<file path="src/rtl/tick_gen_pkg.sv">
// Shared types and helpers for the multi-channel tick generator.
// Counter widths up to 32 bits are supported by eff_div.
package tick_gen_pkg;

    typedef enum logic {
        TICK_PERIODIC = 1'b0,
        TICK_ONESHOT  = 1'b1
    } tick_mode_e;

    localparam int DEFAULT_DIV_C = 28;

    // A divide value of 0 behaves like 1: tick on every enabled cycle.
    function automatic logic [31:0] eff_div(input logic [31:0] div);
        return (div == 32'd0) ? 32'd1 : div;
    endfunction

endpackage

</file>
<file path="src/rtl/tick_channel.sv">
// One tick channel: counter, programmable divide/mode, one-shot armed flag.
// Strobes arrive already qualified for this channel; priority is sync > cfg > start > en.
module tick_channel
    import tick_gen_pkg::*;
#(
    parameter int CNT_W        = 16,
    parameter int DEFAULT_DIV  = DEFAULT_DIV_C,
    parameter int DEFAULT_MODE = 0
) (
    input  logic             clk,
    input  logic             rst,
    input  logic             en,
    input  logic             cfg_hit,
    input  logic [CNT_W-1:0] cfg_div,
    input  logic             cfg_mode,
    input  logic             start,
    input  logic             sync,
    output logic             tick,
    output logic             busy
);

    localparam tick_mode_e RESET_MODE = (DEFAULT_MODE != 0) ? TICK_ONESHOT : TICK_PERIODIC;

    logic [CNT_W-1:0] cnt_q, cnt_d;
    logic [CNT_W-1:0] div_q, div_d;
    tick_mode_e       mode_q, mode_d;
    logic             busy_q, busy_d;
    logic             tick_q, tick_d;
    logic             last;

    assign last = (32'(cnt_q) == eff_div(32'(div_q)) - 32'd1);

    // NOTE: every signal driven here gets a default first, so no path can infer a latch.
    always_comb begin
        cnt_d  = cnt_q;
        div_d  = div_q;
        mode_d = mode_q;
        busy_d = busy_q;
        tick_d = 1'b0;

        if (sync) begin
            cnt_d  = '0;
            busy_d = 1'b0;
        end else if (cfg_hit) begin
            div_d  = cfg_div;
            mode_d = cfg_mode ? TICK_ONESHOT : TICK_PERIODIC;
            cnt_d  = '0;
            busy_d = 1'b0;
        end else if (start) begin
            cnt_d  = '0;
            busy_d = (mode_q == TICK_ONESHOT);
        end else if (!en) begin
            cnt_d  = '0;
            busy_d = 1'b0;
        end else if (mode_q == TICK_PERIODIC || busy_q) begin
            if (last) begin
                tick_d = 1'b1;
                cnt_d  = '0;
                busy_d = 1'b0;
            end else begin
                cnt_d = cnt_q + 1'b1;
            end
        end else begin
            // Idle one-shot channel holds its counter at zero until the next start.
            cnt_d = '0;
        end
    end

    // NOTE: reset is synchronous, so rst is only looked at inside the clocked branch.
    always_ff @(posedge clk) begin
        if (!rst) begin
            // NOTE: state registers update with non-blocking assignments so all channels see pre-edge values.
            cnt_q  <= '0;
            div_q  <= CNT_W'(DEFAULT_DIV);
            mode_q <= RESET_MODE;
            busy_q <= 1'b0;
            tick_q <= 1'b0;
        end else begin
            cnt_q  <= cnt_d;
            div_q  <= div_d;
            mode_q <= mode_d;
            busy_q <= busy_d;
            tick_q <= tick_d;
        end
    end

    assign tick = tick_q;
    assign busy = busy_q;

endmodule

</file>
<file path="src/rtl/tick_gen_multi.sv">
// Multi-channel programmable tick generator: decodes the config address and
// fans the global sync out to NUM_CH independent tick_channel instances.
module tick_gen_multi
    import tick_gen_pkg::*;
#(
    parameter int NUM_CH       = 4,
    parameter int CNT_W        = 16,
    parameter int DEFAULT_DIV  = DEFAULT_DIV_C,
    parameter int DEFAULT_MODE = 0,
    localparam int CH_W        = (NUM_CH > 1) ? $clog2(NUM_CH) : 1
) (
    input  logic              clk,
    input  logic              rst,
    input  logic [NUM_CH-1:0] en,
    input  logic              cfg_we,
    input  logic [CH_W-1:0]   cfg_ch,
    input  logic [CNT_W-1:0]  cfg_div,
    input  logic              cfg_mode,
    input  logic [NUM_CH-1:0] start,
    input  logic              sync_all,
    output logic [NUM_CH-1:0] tick,
    output logic [NUM_CH-1:0] busy
);

    logic [NUM_CH-1:0] cfg_hit;

    for (genvar i = 0; i < NUM_CH; i++) begin : g_ch
        // Addresses at or above NUM_CH match no channel, so such writes are dropped.
        assign cfg_hit[i] = cfg_we && (cfg_ch == CH_W'(i));

        tick_channel #(
            .CNT_W        (CNT_W),
            .DEFAULT_DIV  (DEFAULT_DIV),
            .DEFAULT_MODE (DEFAULT_MODE)
        ) u_channel (
            .clk      (clk),
            .rst      (rst),
            .en       (en[i]),
            .cfg_hit  (cfg_hit[i]),
            .cfg_div  (cfg_div),
            .cfg_mode (cfg_mode),
            .start    (start[i]),
            .sync     (sync_all),
            .tick     (tick[i]),
            .busy     (busy[i])
        );
    end

endmodule

</file>
<file path="config.mk">
export PLATFORM = ihp-sg13g2
export DESIGN_NAME = tick_gen_multi
export DESIGN_NICKNAME = d
export VERILOG_FILES = /design/src/rtl/tick_gen_pkg.sv /design/src/rtl/tick_channel.sv /design/src/rtl/tick_gen_multi.sv
export SDC_FILE = /design/constraint.sdc
export NUM_CORES = 1
export LEC_CHECK = 0
export ABC_AREA = 1
export BUFFER_PORTS_ARGS = -buffer_cell sg13g2_buf_1
export CORE_MARGIN = 25
export CORE_UTILIZATION = 30
export CTS_BUF_LIST = sg13g2_buf_4 sg13g2_buf_8
export CTS_CLUSTER_SIZE = 8
export DETAILED_ROUTE_END_ITERATION = 10
export PLACE_DENSITY_LB_ADDON = 0.08
export SLEW_MARGIN = 5
export SYNTH_ARGS = -nofsm -noshare
export SYNTH_HDL_FRONTEND = slang
export SYNTH_HIERARCHICAL = 1
export SYNTH_SLANG_ARGS = --single-unit
</file>
<file path="constraint.sdc">
create_clock -name clk -period 2.3 [get_ports clk]
set_clock_uncertainty 0.1 [all_clocks]
set_input_delay 0.23 -clock clk [delete_from_list [all_inputs] [get_ports clk]]
set_output_delay 0.23 -clock clk [all_outputs]
set_load 0.01 [all_outputs]
</file>
# After elaboration in Yosys (flattened, before gate mapping)
# Index checks and enable logic that the tools add are counted.
[totals] register_bits=140 in_bits=31 word_cells=115
[classes] add_sub_neg=8 n_eq_ne=15 mux=25 bitwise_logic=14 reduce_logical=33
[op_table] operator="$eq A16 B32 Y1" count=4
[op_table] operator="$sub A32 B1 Y32 const B" count=4
[op_table] operator="$add A16 B1 Y16 const B" count=4
[op_table] operator="$logic_not A16 Y1" count=4
[op_table] operator="$mux W16" count=4
[op_table] operator="$reduce_or A7 Y1" count=4
[op_table] operator="$ne A3 B1 Y1 const B" count=8
[op_table] operator="$reduce_or A6 Y1" count=4
[op_table] operator="$mux W1" count=21
[op_table] operator="$reduce_and A2 Y1" count=8
[op_table] operator="$not A1 Y1" count=14
[op_table] operator="$reduce_or A3 Y1" count=4
[op_table] operator="$eq A2 B2 Y1 const B" count=2
[op_table] operator="$logic_and A1 B1 Y1" count=4
[op_table] operator="$logic_or A1 B1 Y1" count=4
[op_table] operator="$eq A2 B1 Y1 const B" count=1
[op_table] operator="$logic_not A2 Y1" count=1

# Logic depth before layout (Yosys ltp)
[depth] ltp_word=8 ltp_mapped=20

# Modules after synthesis
# Netlist, hierarchy kept.
[modules_own_cells] module="tick_channel (g_ch[0].u_channel ...)" n_inst=3 cells_per_inst=277 area_each_um2=3744.9
[modules_own_cells] module="tick_channel (g_ch[3].u_channel)" n_inst=1 cells_per_inst=268 area_each_um2=3881.0
[modules_own_cells] module="tick_gen_multi" n_inst=1 cells_per_inst=8 area_each_um2=79.8

# Worst setup path before layout
# OpenSTA, ideal clock, no wires.
[synth_timing] path_type="reg-to-reg" startpoint="reg g_ch[0].u_channel.div_q[1]" endpoint="reg g_ch[0].u_channel.cnt_q[10]" arrival_time_ns=1.569 setup_slack_ns=0.506 stages_incl_launch_ff=18 period_less_slack_ns=1.794 path_cell_list="dfrbpq_1 nor2_2 nand2_1 nor2_1 nand2_2 nand4_1 nor3_2 nand3_1 nor2b_2 nand3_1 nand2_1 nand2_1 xnor2_1 nor2_2 nand2_2 nand2b_2 buf_8 nor3_2"
[synth_between] elab_chain_len=5
[synth_lines] item="from (decl)" line_no="tick_channel.sv:25" source="logic [CNT_W-1:0] div_q, div_d;"
[synth_lines] item="from (signal assigned)" line_no="tick_channel.sv:74" source="div_q <= CNT_W'(DEFAULT_DIV);"
[synth_lines] item="from (signal assigned)" line_no="tick_channel.sv:80" source="div_q <= div_d;"
[synth_lines] item="$logic_not A16 Y1" line_no="tick_gen_pkg.sv:14" source="return (div == 32'd0) ? 32'd1 : div;"
[synth_lines] item="$mux W16 (*)" line_no="tick_gen_pkg.sv:14"
[synth_lines] item="$sub A32 B1 Y32 (*)" line_no="tick_channel.sv:31" source="assign last = (32'(cnt_q) == eff_div(32'(div_q)) - 32'd1);"
[synth_lines] item="$eq A16 B32 Y1 (*)" line_no="tick_channel.sv:31"
[synth_lines] item="$reduce_or A7 Y1 (no source line) (*)"
[synth_lines] item="to (signal assigned)" line_no="tick_channel.sv:79" source="cnt_q <= cnt_d;"
[synth_lines] item="to (decl)" line_no="tick_channel.sv:24" source="logic [CNT_W-1:0] cnt_q, cnt_d;"
# Mark *: on every way between the ends. The rest lies on a longest branch, timed or not.
# A chain may end at the register's enable or synchronous reset.

# Worst setup path after layout
[layout_timing] startpoint="reg g_ch[0].u_channel.div_q[1]" endpoint="reg g_ch[0].u_channel.cnt_q[2]"
# Same word-level chain as after synthesis.

==> qor.yml <==
yosys:
  synth_ff_type: "dfrbpq_1"
  yosys-top-cells-area: "dfrbpq_1, nand2_1, nor2_1"
  synth.most_common_cell: "nand2_1"
  netlist.area_leader.share_pct: 45.13
  synthTopCellsByCount: "nand2_1, dfrbpq_1, inv_1"
  ys_ff_latch: 140
  synth.cell_area_um2: 15200
  ys_types: 27
  synth-seq-area-share_pct: 45.13
  synth_top_area_cell: "dfrbpq_1"
  ys_warn_count: 7
  syn_area_per_cell_um2: 13.73
  synth_cells: 1107
pwr:
  power_density_nw_per_um2: 335.4
  power_mw: 6.000
  power_leakage_nw: 2051
  irDropWorstVdd_mv: 6.039
floorplanning:
  taps: 0
  fp.coreArea_um2: 49990
  fp.dieH_um: 275.1
  die_w_um: 275.1
  num_rows: 59
  initial_core_util_pct: 30.40
  dieArea_um2: 75660
  ios: 39
timing:
  drv_fanout: 1
  finalCriticalPeriod_ns: 2.082
  fmax_mhz: 480.4
  finalSetupViolCount: 0
  slew_headroom_pct: 87.44
  finalHoldViolations: 0
  min_period_over_period_pct: 90.50
  drv_slew: 0
  tightest_slew_ns: 0.3148
placement:
  routabilityCongestion: 0.4532
  dp.cells: 1304
  io_buffers: 38
  dp_hpwl_um: 22440
  place_area_um2: 16570
route:
  route.detailed.drc: 0
  drt_pass1_iterations: 4
  vias_per_cell: 5.078
  drt_iter0_drc: 228
  wl_um: 28600
  vias: 6977
  wl_per_cell_um: 20.81
  ant_nets: 0
final_layout:
  num_antenna_cells: 0
  final_core_util_pct: 35.79
  final_area_um2: 17890
  num-fill-cells: 3352
  area_growth_pct: 17.74
  drive_gt1_share_pct: 12.30
  layoutNonFillerInstCount: 1374
  fin_nets: 1395
worst_setup_path:
  path_common_cell: "nand2_1"
  end_kind: "flop"
  worst-endpoint-arrival_ns: 2.15
  crit_type: "flop to flop"
  cp_slowest_cell: "dfrbpq_1"
  critPathMaxStageDelay_ns: 0.24
  startpoint_type: "flop"
  worst-path-max-fanout: 8
  path_cells: "nor2_2 -> nand2_1 -> nor2_1 -> nand2_2 -> nand4_1 -> nor3_2 -> nand3_1 -> nor2b_2 -> nand3_1 -> nand2_1 -> nand2_1 -> xnor2_1 -> nor2_2 -> nand2_2 -> nand2b_2 -> buf_8 -> nor3_1"
  required_ns: 2.37
worst_hold_path:
  hp-class: "primary input to flop"
global_routing:
  grt_pass1_wl_um: 45550
  grt_pass1_vias: 7288
  grt_max_degree: 17
  antenna_found_initial: 0
  overflow: 0
  grtUsageTotal_pct: 5.107
clocking:
  cts_tree: "built"
  cts-root-buf: "buf_8"
  clock_sinks: 140
  h-tree-depth: 5
  insertion_delay_ns: 0.30
  cts_made_buffers: 49
  clockBufferDepth: 3
  path_clk_slew_ns: 0.03
outcome:
  failed_checks: "fanout limit"
  outcome: "finished, violations left"
job:
  maxCapViolations: 0
layout make-up:
type / count / area, um^2 / share of cell area, %
Clock buffer: 49 / 1156 / 6.460
Clock inverter: 12 / 65.32 / 0.3651
Inverter: 144 / 798.3 / 4.462
Multi-Input combinational cell: 797 / 7270 / 40.63
Sequential cell: 140 / 6858 / 38.33
Tie cell: 140 / 1016 / 5.679
Timing Repair Buffer: 92 / 727.6 / 4.067
per-layer routing:
layer	wire, um	global-route usage, %	share of wire (%)	up-vias
Metal5	0	0	0	-
Metal4	359	0.1067	1.3	0
Metal3	12610	8.520	44	37
Metal2	15630	12.16	55	2928
Metal1	-	-	-	4012
through the flow:
step,TNS (ns),hold slack (ns),worst slack [ns]
2_1_floorplan,0,0.1779,0.5063
3_3_place_gp,0,0.1991,0.1443
3_5_place_dp,0,0.2008,0.1390
4_1_cts,0,0.005435,0.1238
5_1_grt,-0.008959,0.01211,-0.004733
6_report,0,0.03161,0.2184
path summary, 6_finish.rpt:
| check | from | endpoint | slack, ns | cells past startpoint |
|---|---|---|---|---|
| max | g_ch[0].u_channel/div_q[1] | g_ch[0].u_channel/cnt_q[2] | 0.22 | 17 |
| min | start[2] | g_ch[2].u_channel/busy | 0.03 | 3 |
| max reg2reg | g_ch[0].u_channel/div_q[1] | g_ch[0].u_channel/cnt_q[2] | 0.22 | 17 |
| min reg2reg | g_ch[2].u_channel/cnt_q[0] | g_ch[2].u_channel/cnt_q[0] | 0.21 | 1 |
critical path, delay by kind of cell, from the launching register on:
family / cells / cell delay, ns
simple gates: 15 / 1.38
buf+inv: 1 / 0.14
xor+xnor: 1 / 0.09
flops: 1 / 0.24
kinds of logic (layout without fill, tap and decap cells):
family / count (synthesis) / after routing / share of synthesized area (%)
AOI/OAI and AO/OA: 133 / 133 / 7.940
xor gates and xnor gates: 44 / 44 / 4.203
buffers and inverters: 166 / 297 / 6.878
DFF: 140 / 140 / 45.13
other: 4 / 140 / 0.1910
and+or+nand+nor: 620 / 620 / 35.65
power by group:
group / internal [mW] / total, mW / switching [mW]
Sequential: 3.33 / 3.35 / 0.0249
Combinational: 0.0833 / 0.253 / 0.170
Clock: 1.57 / 2.40 / 0.822
Total: 4.98 / 6.00 / 1.02
flip-flops by register name (all words and copies together), names as in the netlist:
| signal | count |
|---|---|
| g_ch.u_channel/cnt_q | 64 |
| g_ch.u_channel/div_q | 64 |
| g_ch.u_channel/busy | 4 |
| g_ch.u_channel/mode_q | 4 |
| g_ch.u_channel/tick | 4 |
cells in the final DEF (no fill, tap or decap), types with 5 or more instances in the layout:
cell type	netlist	routed
tiehi	4	140
nand3b_1	8	8
nand4_1	11	11
buf_8	3	50
o21ai_1	61	61
xor2_1	7	7
nand2_2	17	17
buf_1	18	82
inv_1	138	150
nor3_2	39	39
xnor2_1	37	37
nand2b_1	14	14
nor2_2	42	44
nand3_1	73	73
nor2_1	114	112
nand2_1	259	259
buf_2	0	5
a21oi_1	72	72
nor2b_1	7	7
inv_2	5	5
nor3_1	24	24
dfrbpq_1	140	140
what timing repair did:
action                                 in CTS  in global routing
setup buffers                               0                  6
hold buffers                                2                  1
setup endpoints to repair                   0                 27
endpoints found under the hold margin       2                  1
resized for setup                           0                  3
(Power assumes the default switching activity.)
